### config.mk
export PLATFORM = ihp-sg13g2
export DESIGN_NAME = dmem_arbiter
export DESIGN_NICKNAME = d
export VERILOG_FILES = /design/src/rtl/dmem_pkg.sv /design/src/rtl/dmem_subword_extract.sv /design/src/rtl/dmem_arbiter.sv
export SDC_FILE = /design/constraint.sdc
export NUM_CORES = 1
export LEC_CHECK = 0
export BUFFER_PORTS_ARGS = -buffer_cell sg13g2_buf_2
export CAP_MARGIN = 10
export CORE_MARGIN = 35
export CORE_UTILIZATION = 30
export DETAILED_ROUTE_END_ITERATION = 16
export PLACE_DENSITY = 0.61
export SYNTH_ARGS = -nofsm -noshare
export SYNTH_HDL_FRONTEND = slang
export SYNTH_SLANG_ARGS = --single-unit
### constraint.sdc
create_clock -name clk -period 3.1 [get_ports clk]
set_input_delay 0.31 -clock clk [delete_from_list [all_inputs] [get_ports clk]]
set_output_delay 0.31 -clock clk [all_outputs]
set_load 0.005 [all_outputs]
### src/rtl/dmem_pkg.sv
// rtl/dmem_pkg.sv - shared constants, state encoding and alignment rule for the data-memory arbiter
package dmem_pkg;

    localparam logic [1:0] MODE_BYTE = 2'b00;
    localparam logic [1:0] MODE_HALF = 2'b01;
    localparam logic [1:0] MODE_WORD = 2'b10;
    localparam logic [1:0] MODE_RSVD = 2'b11;

    localparam logic PORT_CPU = 1'b0;
    localparam logic PORT_DBG = 1'b1;

    typedef enum logic [1:0] {
        ST_IDLE = 2'd0,
        ST_ACC  = 2'd1,
        ST_RESP = 2'd2
    } state_t;

    // Rejected accesses: reserved mode, or an address not aligned to the access size.
    function automatic logic is_bad(input logic [1:0] lsb, input logic [1:0] mode);
        is_bad = (mode == MODE_RSVD)
               | ((mode == MODE_HALF) & lsb[0])
               | ((mode == MODE_WORD) & (lsb != 2'b00));
    endfunction

endpackage

### src/rtl/dmem_subword_extract.sv
// rtl/dmem_subword_extract.sv - picks a zero-extended byte/halfword/word lane out of a memory word
module dmem_subword_extract
    import dmem_pkg::*;
(
    input  logic [31:0] word,
    input  logic [1:0]  lsb,
    input  logic [1:0]  mode,
    output logic [31:0] data,
    output logic        bad
);

    always_comb begin
        bad  = is_bad(lsb, mode);
        data = '0;
        case (mode)
            MODE_BYTE: begin
                case (lsb)
                    2'd0:    data[7:0] = word[7:0];
                    2'd1:    data[7:0] = word[15:8];
                    2'd2:    data[7:0] = word[23:16];
                    default: data[7:0] = word[31:24];
                endcase
            end
            MODE_HALF: data[15:0] = lsb[1] ? word[31:16] : word[15:0];
            MODE_WORD: data = word;
            default:   data = '0;
        endcase
        if (bad) begin
            data = '0;
        end
    end

endmodule

### src/rtl/dmem_arbiter.sv
// rtl/dmem_arbiter.sv - round-robin sharing of one data-memory port between CPU and debug loader
module dmem_arbiter
    import dmem_pkg::*;
#(
    parameter int ADDR_WIDTH = 12
) (
    input  logic                  clk,
    input  logic                  clr,
    input  logic                  req0,
    input  logic                  req1,
    input  logic [ADDR_WIDTH-1:0] addr0,
    input  logic [ADDR_WIDTH-1:0] addr1,
    input  logic [31:0]           wdata0,
    input  logic [31:0]           wdata1,
    input  logic [1:0]            mode0,
    input  logic [1:0]            mode1,
    input  logic                  wr0,
    input  logic                  wr1,
    output logic                  ack0,
    output logic                  ack1,
    output logic                  err0,
    output logic                  err1,
    output logic [31:0]           rdata0,
    output logic [31:0]           rdata1,
    output logic [ADDR_WIDTH-1:0] mem_addr,
    output logic [31:0]           mem_wdata,
    output logic [1:0]            mem_mode,
    output logic                  mem_str,
    output logic                  mem_sel,
    input  logic [31:0]           mem_rdata,
    output logic                  busy
);

    state_t                  state_q, state_d;
    logic                    last_q, last_d;
    logic                    win_q, win_d;
    logic [ADDR_WIDTH-1:0]   mem_addr_q, mem_addr_d;
    logic [31:0]             mem_wdata_q, mem_wdata_d;
    logic [1:0]              mem_mode_q, mem_mode_d;
    logic                    mem_sel_q, mem_sel_d;
    logic                    mem_str_q, mem_str_d;
    logic                    ack0_q, ack0_d, ack1_q, ack1_d;
    logic                    err0_q, err0_d, err1_q, err1_d;
    logic [31:0]             rdata0_q, rdata0_d, rdata1_q, rdata1_d;

    logic                    sel_port;
    logic [ADDR_WIDTH-1:0]   sel_addr;
    logic [31:0]             sel_wdata;
    logic [1:0]              sel_mode;
    logic                    sel_wr;
    logic [31:0]             ext_data;
    logic                    ext_bad;

    dmem_subword_extract u_extract (
        .word (mem_rdata),
        .lsb  (mem_addr_q[1:0]),
        .mode (mem_mode_q),
        .data (ext_data),
        .bad  (ext_bad)
    );

    always_comb begin
        // With both requesting, the port that did not win last time goes next.
        sel_port  = (req0 & req1) ? ~last_q : req1;
        sel_addr  = sel_port ? addr1  : addr0;
        sel_wdata = sel_port ? wdata1 : wdata0;
        sel_mode  = sel_port ? mode1  : mode0;
        sel_wr    = sel_port ? wr1    : wr0;

        state_d     = state_q;
        last_d      = last_q;
        win_d       = win_q;
        mem_addr_d  = mem_addr_q;
        mem_wdata_d = mem_wdata_q;
        mem_mode_d  = mem_mode_q;
        mem_sel_d   = 1'b0;
        mem_str_d   = 1'b0;
        ack0_d      = 1'b0;
        ack1_d      = 1'b0;
        err0_d      = 1'b0;
        err1_d      = 1'b0;
        rdata0_d    = rdata0_q;
        rdata1_d    = rdata1_q;

        case (state_q)
            ST_IDLE: begin
                if (req0 | req1) begin
                    win_d       = sel_port;
                    last_d      = sel_port;
                    mem_addr_d  = sel_addr;
                    mem_wdata_d = sel_wdata;
                    mem_mode_d  = sel_mode;
                    mem_sel_d   = 1'b1;
                    mem_str_d   = sel_wr & ~is_bad(sel_addr[1:0], sel_mode);
                    state_d     = ST_ACC;
                end
            end
            ST_ACC: begin
                if (win_q == PORT_DBG) begin
                    ack1_d   = 1'b1;
                    err1_d   = ext_bad;
                    rdata1_d = ext_data;
                end else begin
                    ack0_d   = 1'b1;
                    err0_d   = ext_bad;
                    rdata0_d = ext_data;
                end
                state_d = ST_RESP;
            end
            default: state_d = ST_IDLE;
        endcase
    end

    always_ff @(posedge clk or posedge clr) begin
        if (clr) begin
            state_q     <= ST_IDLE;
            last_q      <= 1'b1;
            win_q       <= 1'b0;
            mem_addr_q  <= '0;
            mem_wdata_q <= '0;
            mem_mode_q  <= '0;
            mem_sel_q   <= 1'b0;
            mem_str_q   <= 1'b0;
            ack0_q      <= 1'b0;
            ack1_q      <= 1'b0;
            err0_q      <= 1'b0;
            err1_q      <= 1'b0;
            rdata0_q    <= '0;
            rdata1_q    <= '0;
        end else begin
            state_q     <= state_d;
            last_q      <= last_d;
            win_q       <= win_d;
            mem_addr_q  <= mem_addr_d;
            mem_wdata_q <= mem_wdata_d;
            mem_mode_q  <= mem_mode_d;
            mem_sel_q   <= mem_sel_d;
            mem_str_q   <= mem_str_d;
            ack0_q      <= ack0_d;
            ack1_q      <= ack1_d;
            err0_q      <= err0_d;
            err1_q      <= err1_d;
            rdata0_q    <= rdata0_d;
            rdata1_q    <= rdata1_d;
        end
    end

    assign ack0      = ack0_q;
    assign ack1      = ack1_q;
    assign err0      = err0_q;
    assign err1      = err1_q;
    assign rdata0    = rdata0_q;
    assign rdata1    = rdata1_q;
    assign mem_addr  = mem_addr_q;
    assign mem_wdata = mem_wdata_q;
    assign mem_mode  = mem_mode_q;
    assign mem_sel   = mem_sel_q;
    assign mem_str   = mem_str_q;
    assign busy      = (state_q != ST_IDLE);

endmodule
# Word-level counts from Yosys, hierarchy flattened

Index checks and enable logic that the tools add are counted.

Bits in registers: 120
Word-level logic and storage cells: 72
Input port bits: 130
Output and inout port bits: 117

Eq/ne operators: 10
Reductions and logical operators: 9
Mux-type cells: 25
Bitwise gates (word level): 14

Operators with widths:

| cell               | number |
|---|---|
| $mux 32            | 2 |
| $pmux 8 s3         | 2 |
| $mux 16            | 2 |
| $pmux 8 s2         | 1 |
| $mux 1             | 14 |
| $mux 12            | 1 |
| $eq 2x2->1 const B | 5 |
| $eq 2x1->1 const B | 4 |
| $and 1x1->1        | 6 |
| $logic_not 2->1    | 3 |
| $reduce_and 2->1   | 3 |
| $reduce_bool 2->1  | 3 |
| $or 1x1->1         | 5 |
| $mux 2             | 2 |
| $pmux 2 s2         | 1 |
| $not 1->1          | 3 |
| $ne 2x2->1 const B | 1 |

# Logic depth before layout (Yosys ltp)

Gate-level depths: netlist of the first run.

Depth after elaboration: 11
Depth in mapped cells: 8
Depth with buffers taken out: 5

# Modules after synthesis

From an unflattened synthesis of the first run, not the netlist that was laid out.

Cell total of the unflattened synthesis: 417
Area, all modules: 10359.6 um2

Modules (own cells, without submodules):

| module               | cells each | seq. area each (um2) | area each (um2) | times used |
|---|---|---|---|---|
| dmem_arbiter         | 322        | 5878.7               | 9347.8          | 1 |
| dmem_subword_extract | 95         | 0.0                  | 1011.8          | 1 |

# Least setup slack after synthesis of the first run

Ideal clock, no wire load.

Path kind: input to register
From: input req0
To: register mem_wdata_q[10], in the netlist mem_wdata[10]
Arrival: 0.877 ns
Setup time: 0.130 ns
Cell stages on the path: 8
Slack: 2.093 ns
Required time: 2.970 ns
Buffers on the path: 3
Cells stage by stage: inv_1 o21ai_1 buf_2 nor2_1 buf_4 buf_4 a22oi_1 o21ai_1

Cells in the longest elaborated chain, start to end: 3
Elaborated cells on any way between the ends: 5
Those cells by class: mux: 2; bitwise: 2; reduce/logical: 1

RTL lines:

| what                   | RTL line            | source |
|---|---|---|
| start: declaration     | dmem_arbiter.sv:9   | `input logic req0,` |
| $and 1x1->1            | dmem_arbiter.sv:64  | `sel_port = (req0 & req1) ? ~last_q : req1;` |
| $mux 1                 | dmem_arbiter.sv:64  |  |
| $mux 32                | dmem_arbiter.sv:66  | `sel_wdata = sel_port ? wdata1 : wdata0;` |
| end signal: assignment | dmem_arbiter.sv:135 | `mem_wdata_q <= mem_wdata_d;` |
| end: declaration       | dmem_arbiter.sv:38  | `logic [31:0] mem_wdata_q, mem_wdata_d;` |

Several ways; a longest one is shown, not always the timed one.
A chain may end at the register's enable or synchronous reset.

# Worst setup path after layout of the first run

From: register last_q
To: register mem_wdata_q[0], in the netlist mem_wdata[0]

Cells in the longest elaborated chain, start to end: 3

RTL lines:

| what                     | RTL line            | source |
|---|---|---|
| start: declaration       | dmem_arbiter.sv:35  | `logic last_q, last_d;` |
| start signal: assignment | dmem_arbiter.sv:132 | `last_q <= last_d;` |
| $not 1->1                | dmem_arbiter.sv:64  |  |
| $mux 1                   | dmem_arbiter.sv:64  |  |
| $mux 32                  | dmem_arbiter.sv:66  |  |

Every way passes these cells.

==> results.sh, run 1 <==
export IMPL_status="finished, violations left"
export IMPL_failed_checks="max-fanout violations"
export IMPL_crit_required_ns=3.33
export IMPL_pre_cts_ws_ns=1.16
export IMPL_cts_buffer_depth=3
export IMPL_die_y_um=253
export IMPL_cpMostUsedCell="buf_1"
export IMPL_cp_arrival_ns=1.95
export IMPL_clock_latency_ns=0.37
export IMPL_rrSetupSlack_ns=1.38
export IMPL_hold_viol_final=0
export IMPL_min_from="wdata1[20]"
export IMPL_place_hpwl_mm=27.1
export IMPL_synth_flop_cell="dfrbpq_1"
export IMPL_place_gp_congestion=0.620
export IMPL_muxShareOfSynthArea_pct=4.85
export IMPL_max_stage_delay_ns=0.38
export IMPL_wl_mm=32.2
export IMPL_fin_crit_ns=1.72
export IMPL_yosysMostFrequentCell="dfrbpq_1"
export IMPL_r2r_start="last_q$_DFFE_PP1P_"
export IMPL_die_w_um=253
export IMPL_antenna_left=0
export IMPL_cts_root_buffer="buf_8"
export IMPL_synth_comb_area_leader="compound AO/OA/AOI/OAI gates"
export IMPL_cap_violations=0
export IMPL_die_area_um2=64300
export IMPL_syn_inst=558
export IMPL_ys_ff_latch=120
export IMPL_slowest_stage="nor2_1"
export IMPL_reg2reg_to="mem_wdata[0]$_DFFE_PP0P_"
export IMPL_postCtsHoldBufs=0
export IMPL_setup_ws_ns=1.38
export IMPL_crit_fanout=8
export IMPL_hp_class="in -> reg"
export IMPL_grt_pass1_vias=5562
export IMPL_nets=1014
export IMPL_tightest_slew_ns=0.457
export IMPL_synth_compound_area_share_pct=18.4
export IMPL_drv_fanout=1
export IMPL_first_pass_iters=4
export IMPL_synth_nets=688
export IMPL_fin_worst_skew_ns=0.00480
export IMPL_htreeDepth=5
export IMPL_taps=0
export IMPL_whs_path_depth=3
export IMPL_seq_area_um2=5880
export IMPL_grt_pass1_wl_mm=45.4
export IMPL_endpoint_kind="flip-flop"
export IMPL_synthTopCellsByCount="dfrbpq_1 (120), o21ai_1 (117), nand2_1 (73)"
export IMPL_synth_top_cell_area_share_pct=58.2
export IMPL_rsz0062_at_grt="no"
export IMPL_cts_buffers=49
export IMPL_crit_type="reg -> reg"
export IMPL_p_leak_nw=1260
export IMPL_tritoncts="done"
export IMPL_antenna_found_initial=0
export IMPL_vias=5168
export IMPL_vias_per_cell=5.81
export IMPL_start_util_pct=31.0
export IMPL_drt_iter0_markers=248
export IMPL_min_period_over_period_pct=55.6
export IMPL_peakVddDrop_v=0.00848
export IMPL_io_pins=247
export IMPL_routedWlPerCell_um=36.1
export IMPL_relSlewSlack_pct=81.8
export IMPL_synthesis_area_um2=10100
export IMPL_multi_input_area_um2=3440
export IMPL_final_max_slew_viol_count=0
export IMPL_port_buffers=246
export IMPL_yosys_area_share_simple_pct=10.8
export IMPL_worstSetupStartpointType="flip-flop"
export IMPL_synth_xor_area_share_pct=0
export IMPL_setup_viol=0
export IMPL_yosys_warnings=1
export IMPL_pwr_density_cell_nw_per_um2=529
export IMPL_path_clk_slew_ns=0.02
export IMPL_synth_area_top_cells="dfrbpq_1 (58%), o21ai_1 (11%), a22oi_1 (6.0%)"
export IMPL_drcViolationCount=0
export IMPL_cts_resized=0
export IMPL_clock_fmax_mhz=580
export IMPL_holdPathEnd="mem_wdata[20]$_DFFE_PP0P_"
export IMPL_path_cells="o21ai_1 -> nor2_1 -> buf_1 -> buf_1 -> buf_1 -> a22oi_1 -> o21ai_1"
export IMPL_ff2ff_path_depth=7
export IMPL_cts_sinks=120
export IMPL_synth_cell_types=30
export IMPL_tns_ns=0
export IMPL_antenna_cells=0
export IMPL_ys_seq_area_share_pct=58.2
export IMPL_drive_gt1_share_pct=35.7
export IMPL_grt_overflow=0
export IMPL_core_area_um2=32600
export IMPL_grt_total_usage_pct=6.50
export IMPL_area_growth_pct=37.4
export IMPL_yosysTopAreaCell="dfrbpq_1"
export IMPL_post_cts_setup_buffers=0
export IMPL_num_fill_cells=2009
export IMPL_rows=47
export IMPL_grt_start_max_net_pins=17
export IMPL_avgSynthCellArea_um2=18.1
[flip-flops by register name, summed over array words and instances, names as in the netlist]
register   cells
mem_wdata     32
rdata0        32
rdata1        32
mem_addr      12
mem_mode       2
state_q        2
ack0           1
ack1           1
err0           1
err1           1
last_q         1
mem_sel        1
mem_str        1
win_q          1
[area by class of cell]
| class | instances | area share [%] |
|---|---|---|
| clock buffers | 49 | 10.8 |
| clock inverters | 8 | 0.314 |
| inverters | 54 | 2.17 |
| multi-input cells | 347 | 24.8 |
| flip-flops and latches | 120 | 42.4 |
| repair buffers | 312 | 19.5 |
[kinds of logic after synthesis]
group	Yosys count
AO/OA/AOI/OAI	190
AND/OR/NAND/NOR	130
flip-flops	120
buffers and inverters	91
multiplexers	27
[worst max-delay path, delay by kind of cell (launching register included)]
family,cells,cell delay (ns)
buf+inv,3,0.64
compound gates,3,0.38
simple gates,1,0.38
flops,1,0.19
[worst max-delay path by stage]
stage / from / endpoint / slack, ns / depth (start not counted)
detailed placement: req0 / mem_addr[8]$_DFFE_PP0P_ / 1.16 / 9
floorplan: clr / ack0$_DFF_PP0_ / 0.53 / 1
global placement: req0 / mem_addr[8]$_DFFE_PP0P_ / 1.22 / 9
finish: last_q$_DFFE_PP1P_ / mem_wdata[0]$_DFFE_PP0P_ / 1.38 / 7
CTS: last_q$_DFFE_PP1P_ / mem_addr[8]$_DFFE_PP0P_ / 1.39 / 7
global route: last_q$_DFFE_PP1P_ / mem_addr[8]$_DFFE_PP0P_ / 1.23 / 7
[layer usage]
layer | up-vias | global-route usage, % | wire length, um
Metal3 | 86 | 12.1 | 16500
Metal4 | 0 | 0.112 | 859
Metal5 | - | 0 | 0
Metal2 | 2414 | 13.9 | 14800
Metal1 | 2668 | - | -
[layout by cell type, fill, tap and decap left out, types with 2 or more instances in the layout]
cell      instances
a21o_1            7
nand2b_1          7
buf_16           16
buf_1            66
nor2_2            2
buf_8            33
nand2_2          12
a21oi_1           9
nand2_1          73
inv_2             4
nor2_1           17
a22oi_1          56
mux2_1           27
nand3b_1          6
buf_2           246
o21ai_1         117
nor2b_2           3
dfrbpq_1        120
inv_1            58
nor2b_1           2
[per-stage QoR]
stage	util, %	area (um^2)	instances	hold slack (ns)	total power, mW
floorplan	-	10100	558	0.259	4.37
global placement	37.9	12300	833	0.271	5.23
detailed placement	37.9	12300	833	0.275	5.26
CTS	42.6	13900	890	0.119	7.42
global route	42.6	13900	890	0.114	7.76
finish	42.6	13900	890	0.141	7.34
[power breakdown]
part / total [mW] / switching (mW) / internal [mW]
Combinational: 1.95 / 1.11 / 0.836
Sequential: 3.26 / 0.218 / 3.04
Clock: 2.14 / 0.602 / 1.53
Total: 7.34 / 1.93 / 5.41
(Power assumes the default switching activity.)
==> run 2: changes to the inputs <==
- ABC_AREA: default -> 1
- PLACE_DENSITY: 0.61 -> 0.62
- clock period: 3.1 -> 1.5 ns (I/O delays scaled with it)
==> run 2 against run 1 <==
Compared with the run above: the run still ends with max-fanout violations unresolved; synthesized cell count grew 15%; synthesized area grew 2.8%; combinational power grew 140%; sequential power grew 120%; worst hold slack lost 0.13 ns.
==> results.sh, run 2 <==
export IMPL_fin_crit_ns=1.30
export IMPL_synth_top_cell_area_share_pct=56.6
export IMPL_antenna_found_initial=0
export IMPL_cts_root_buffer="buf_8"
export IMPL_relSlewSlack_pct=88.3
export IMPL_cap_violations=0
export IMPL_final_core_util_pct=47.1
export IMPL_ys_seq_area_share_pct=56.6
export IMPL_hold_slack_ns=0.0117
export IMPL_synth_xor_area_share_pct=0.140
export IMPL_antenna_left=0
export IMPL_die_w_um=256
export IMPL_max_stage_delay_ns=0.36
export IMPL_synth_nets=769
export IMPL_area_growth_pct=53.0
export IMPL_grt_start_max_net_pins=17
export IMPL_wl_mm=36.7
export IMPL_yosysMostFrequentCell="nand2_1"
export IMPL_synth_area_top_cells="dfrbpq_1 (57%), nand2_1 (12%), nand3_1 (6.6%)"
export IMPL_die_y_um=256
export IMPL_ys_ff_latch=120
export IMPL_failed_checks="max-fanout violations"
export IMPL_hold_viol_final=0
export IMPL_avgSynthCellArea_um2=16.2
export IMPL_path_clk_slew_ns=0.03
export IMPL_p_int_mw=11.8
export IMPL_crit_fanout=5
export IMPL_yosys_area_share_simple_pct=25.8
export IMPL_synth_compound_area_share_pct=9.85
export IMPL_drcViolationCount=0
export IMPL_cts_buffer_depth=3
export IMPL_cp_arrival_ns=1.54
export IMPL_place_gp_congestion=0.603
export IMPL_cp_top_family="buffers and inverters"
export IMPL_mostFrequentLayoutCell="buf_2"
export IMPL_die_area_um2=65500
export IMPL_synth_flop_cell="dfrbpq_1"
export IMPL_crit_type="reg -> reg"
export IMPL_rsz0062_at_grt="no"
export IMPL_final_cell_mix="buf_2 (253), nand2_1 (169), dfrbpq_1 (120)"
export IMPL_min_period_over_period_pct=86.6
export IMPL_status="finished, violations left"
export IMPL_post_cts_setup_buffers=0
export IMPL_port_buffers=246
export IMPL_yosys_warnings=1
export IMPL_final_max_slew_viol_count=0
export IMPL_worstSetupStartpointType="flip-flop"
export IMPL_pwr_density_cell_nw_per_um2=1030
export IMPL_vias_per_cell=5.65
export IMPL_synth_cell_types=26
export IMPL_io_pins=247
export IMPL_rows=48
export IMPL_endpoint_kind="flip-flop"
export IMPL_power_frac_comb_pct=29.2
export IMPL_cts_buffers=49
export IMPL_synthesis_area_um2=10400
export IMPL_grt_pass1_vias=6371
export IMPL_wl_metal3_mm=17.2
export IMPL_grt_pass1_wl_mm=51.5
export IMPL_fin_worst_skew_ns=0.0151
export IMPL_muxShareOfSynthArea_pct=0.350
export IMPL_start_util_pct=30.8
export IMPL_clock_fmax_mhz=770
export IMPL_yosysTopAreaCell="dfrbpq_1"
export IMPL_grt_total_usage_pct=7.21
export IMPL_cts_sinks=120
export IMPL_syn_inst=639
export IMPL_grt_overflow=0
export IMPL_synth_comb_area_leader="simple AND/OR/NAND/NOR gates"
export IMPL_drv_fanout=1
export IMPL_core_area_um2=33700
export IMPL_fin_cells=1083
export IMPL_taps=0
export IMPL_setup_viol=0
export IMPL_drive_gt1_share_pct=31.4
export IMPL_tritoncts="done"
export IMPL_dpl_cell_count=932
export IMPL_metal4_length_mm=1.15
export IMPL_peakVddDrop_v=0.0112
export IMPL_crit_required_ns=1.74
export IMPL_total_power_mw=16.3
export IMPL_antenna_cells=0
export IMPL_p_sw_mw=4.48
export IMPL_htreeDepth=5
export IMPL_clock_latency_ns=0.37
export IMPL_slowest_stage="dlygate4sd3_1"
export IMPL_routedWlPerCell_um=33.9
export IMPL_drt_iter0_markers=382
export IMPL_p_leak_nw=1260
export IMPL_pwr_share_seq_pct=43.5
export IMPL_sw_frac_of_total_pct=27.5
export IMPL_nets=1207
export IMPL_p_clk_share_pct=27.2
export IMPL_setup_ws_ns=0.201
export IMPL_fin_area_um2=15900
export IMPL_path_cells="nor2_1 -> o21ai_1 -> nor2_2 -> buf_1 -> nand2_1 -> nand3_1 -> dlygate4sd3_1"
export IMPL_vias=6117
export IMPL_tightest_slew_ns=0.294
export IMPL_synthTopCellsByCount="nand2_1 (169), dfrbpq_1 (120), nand3_1 (76)"
export IMPL_tns_ns=0
export IMPL_pre_cts_ws_ns=0.221
export IMPL_worst_path_buf_inv=2
export IMPL_first_pass_iters=4
export IMPL_hp_class="in -> reg"
export IMPL_place_area_um2=12800
export IMPL_metal2Wirelength_mm=18.4
export IMPL_place_hpwl_mm=27.7
==> run 2: cell count changes after synthesis, sizes merged, moves of 4 or more <==
cell / before / now
a22oi: 56 / 18
nand2b: 8 / 13
nand2: 85 / 176
a21oi: 9 / 60
nor2: 19 / 65
nor2b: 5 / 1
nand3: 0 / 76
a21o: 7 / 1
inv: 54 / 37
nand3b: 6 / 0
mux2: 27 / 2
o21ai: 117 / 25
==> run 2: power by group through the flow <==
stage	Combinational (mW)	Clock, mW	Sequential, mW
after floorplan	2.49	0	7.03
after global placement	4.53	0	7.10
after detailed placement	4.60	0	7.10
after CTS	4.78	4.48	7.10
after global routing	5.31	4.66	7.22
final	4.77	4.44	7.10
==> run 2: logic make-up after synthesis <==
group	after synthesis
mux	2
buf+inv	77
simple gates	335
flops	120
xor+xnor	1
compound gates	104
==> run 2: path summary, 6_finish.rpt <==
check	from	to	slack, ns	cells after the start
min in group asynchronous	clr	mem_addr[7]$_DFFE_PP0P_	0.05	2
min	mem_rdata[22]	rdata1[22]$_DFFE_PP0P_	0.01	3
min reg2reg	state_q[1]$_DFFE_PP0P_	state_q[1]$_DFFE_PP0P_	0.28	1
max in group asynchronous	clr	mem_wdata[3]$_DFFE_PP0P_	0.90	4
max	state_q[1]$_DFFE_PP0P_	mem_wdata[29]$_DFFE_PP0P_	0.20	7
max reg2reg	state_q[1]$_DFFE_PP0P_	mem_wdata[29]$_DFFE_PP0P_	0.20	7
==> run 2: per-layer routing <==
metal	track usage, %	share of wire (%)
Metal3	12.1	47
Metal5	0	0
Metal4	0.0845	3.1
Metal2	17.2	50
==> run 2: final cells by class <==
| cell class | instances | area (um^2) |
|---|---|---|
| Clock buffer | 49 | 1500 |
| Sequential cell | 120 | 5880 |
| Fill cell | 1920 | 17800 |
| Timing Repair Buffer | 427 | 4490 |
| Clock inverter | 8 | 43.5 |
| Multi-Input combinational cell | 442 | 3760 |
| Inverter | 37 | 210 |
==> run 2: worst min-delay path, cell delays in order <==
cell and delay (ns):
buf_2 0.07, nand3_1 0.06, a21oi_1 0.06
==> run 2: repair_timing <==
item	in CTS	in global routing
setup endpoints to repair	0	2
endpoints found under the hold margin	61	0
hold buffers	94	0
gates resized for setup	0	2
==> run 3: changes to the inputs <==
- HOLD_SLACK_MARGIN: default -> 0.05
- MAX_ROUTING_LAYER: default -> Metal4
==> run 3 against run 2 <==
Compared with the run above: the run still ends with max-fanout violations unresolved; via count rose by 1.3%; power rose by 0.22%; register-to-register slack got worse by 0.02 ns; routed wire length rose by 1.5%; critical endpoint is now mem_addr[3]$_DFFE_PP0P_.
==> results.sh, run 3 (synthesized netlist as in run 2, its figures left out) <==
export IMPL_r2r_start="last_q$_DFFE_PP1P_"
export IMPL_fin_area_um2=16000
export IMPL_grt_pass1_wl_mm=52.5
export IMPL_grt_start_max_net_pins=17
export IMPL_place_gp_congestion=0.758
export IMPL_tritoncts="done"
export IMPL_whs_path_depth=4
export IMPL_tightest_slew_ns=0.305
export IMPL_die_w_um=256
export IMPL_hold_viol_final=0
export IMPL_pwr_density_cell_nw_per_um2=1020
export IMPL_hp_class="in -> reg"
export IMPL_holdPathEnd="rdata0[11]$_DFFE_PP0P_"
export IMPL_final_core_util_pct=47.6
export IMPL_die_y_um=256
export IMPL_final_max_slew_viol_count=0
export IMPL_place_area_um2=12800
export IMPL_reg2reg_to="mem_addr[3]$_DFFE_PP0P_"
export IMPL_cts_buffer_depth=3
export IMPL_maxUsedRoutingLayer="Metal4"
export IMPL_wl_metal3_mm=17.2
export IMPL_grt_total_usage_pct=10.1
export IMPL_worstSetupStartpointType="flip-flop"
export IMPL_cts_buffers=49
export IMPL_path_clk_slew_ns=0.02
export IMPL_drt_iter0_markers=444
export IMPL_die_area_um2=65500
export IMPL_clock_fmax_mhz=757
export IMPL_clock_latency_ns=0.37
export IMPL_final_cell_mix="buf_2 (254), nand2_1 (169), dfrbpq_1 (120)"
export IMPL_failed_checks="max-fanout violations"
export IMPL_crit_required_ns=1.74
export IMPL_rsz0062_at_grt="no"
export IMPL_peakVddDrop_v=0.0126
export IMPL_vias_per_cell=5.67
export IMPL_mostFrequentLayoutCell="buf_2"
export IMPL_area_growth_pct=54.4
export IMPL_first_pass_iters=4
export IMPL_ff2ff_path_depth=8
export IMPL_vias=6195
export IMPL_endpoint_kind="flip-flop"
export IMPL_routedWlPerCell_um=34.1
export IMPL_cts_sinks=120
export IMPL_relSlewSlack_pct=87.8
export IMPL_grt_pass1_vias=6502
export IMPL_p_leak_nw=1250
export IMPL_cp_arrival_ns=1.56
export IMPL_taps=0
export IMPL_drcViolationCount=0
export IMPL_crit_fanout=8
export IMPL_min_period_over_period_pct=88.1
export IMPL_core_area_um2=33700
export IMPL_cap_violations=0
export IMPL_io_pins=247
export IMPL_fin_worst_skew_ns=0.0151
export IMPL_antenna_cells=0
export IMPL_nets=1216
export IMPL_place_hpwl_mm=27.7
export IMPL_status="finished, violations left"
export IMPL_tns_ns=0
export IMPL_setup_viol=0
export IMPL_port_buffers=246
export IMPL_start_util_pct=30.8
export IMPL_htreeDepth=5
export IMPL_metal2Wirelength_mm=18.7
export IMPL_drv_fanout=1
export IMPL_min_from="mem_rdata[11]"
export IMPL_wl_mm=37.3
export IMPL_antenna_found_initial=0
export IMPL_rows=48
export IMPL_fin_crit_ns=1.32
export IMPL_num_fill_cells=1915
export IMPL_cts_root_buffer="buf_8"
export IMPL_grt_overflow=0
export IMPL_antenna_left=0
export IMPL_drive_gt1_share_pct=31.1
export IMPL_crit_type="reg -> reg"
export IMPL_metal4_length_mm=1.38
export IMPL_rrSetupSlack_ns=0.18
export IMPL_total_power_mw=16.3
## run 3: worst max-delay path by stage
stage | slack (ns) | start | end | cells after the start
after floorplan | 0.09 | clr | ack0$_DFF_PP0_ | 1
after global placement | 0.25 | state_q[1]$_DFFE_PP0P_ | mem_addr[5]$_DFFE_PP0P_ | 6
after detailed placement | 0.22 | mem_addr[1]$_DFFE_PP0P_ | rdata0[5]$_DFFE_PP0P_ | 8
after CTS | 0.08 | state_q[1]$_DFFE_PP0P_ | mem_wdata[29]$_DFFE_PP0P_ | 7
after global routing | 0.02 | last_q$_DFFE_PP1P_ | mem_addr[3]$_DFFE_PP0P_ | 8
final | 0.18 | last_q$_DFFE_PP1P_ | mem_addr[3]$_DFFE_PP0P_ | 8
## run 3: layer usage
layer,vias to the layer above,global-route usage (%)
Metal4,0,0.189
Metal3,177,12.0
Metal2,2929,17.5
Metal5,-,-
Metal1,3089,-
## run 3: what timing repair did
item | in CTS | in global routing
endpoints found under the setup margin | 0 | 2
resized for setup | 0 | 2
hold buffers | 103 | 0
setup buffers | 0 | 0
hold endpoints to repair | 78 | 0
## run 3: per-stage QoR
step / setup WS [ns] / cells / hold WS, ns
after floorplan: 0.0897 / 639 / 0.256
after global placement: 0.250 / 932 / 0.272
after detailed placement: 0.221 / 932 / 0.266
after CTS: 0.0841 / 1092 / 0.0614
after global routing: 0.0196 / 1092 / 0.0606
final: 0.179 / 1092 / 0.0821
## run 3: worst max-delay path, cell delays in order (launching register included)
cell	delay [ns]
dfrbpq_1	0.16
inv_1	0.05
a21oi_1	0.16
inv_1	0.06
nor2_1	0.11
buf_2	0.16
nand2_1	0.07
nand3_1	0.05
dlygate4sd3_1	0.37
## run 3: layout make-up
type | instances | area (um^2) | area share, %
clock buffer | 49 | 1500 | 9.38
clock inverter | 8 | 43.5 | 0.272
inverter | 37 | 210 | 1.31
multi-input combinational | 442 | 3750 | 23.4
sequential | 120 | 5880 | 36.7
timing repair buffer | 436 | 4640 | 28.9
## run 3: where the power goes
part | internal (mW) | switching (mW)
Combinational | 2.13 | 2.67
Clock | 3.17 | 1.28
Sequential | 6.54 | 0.560
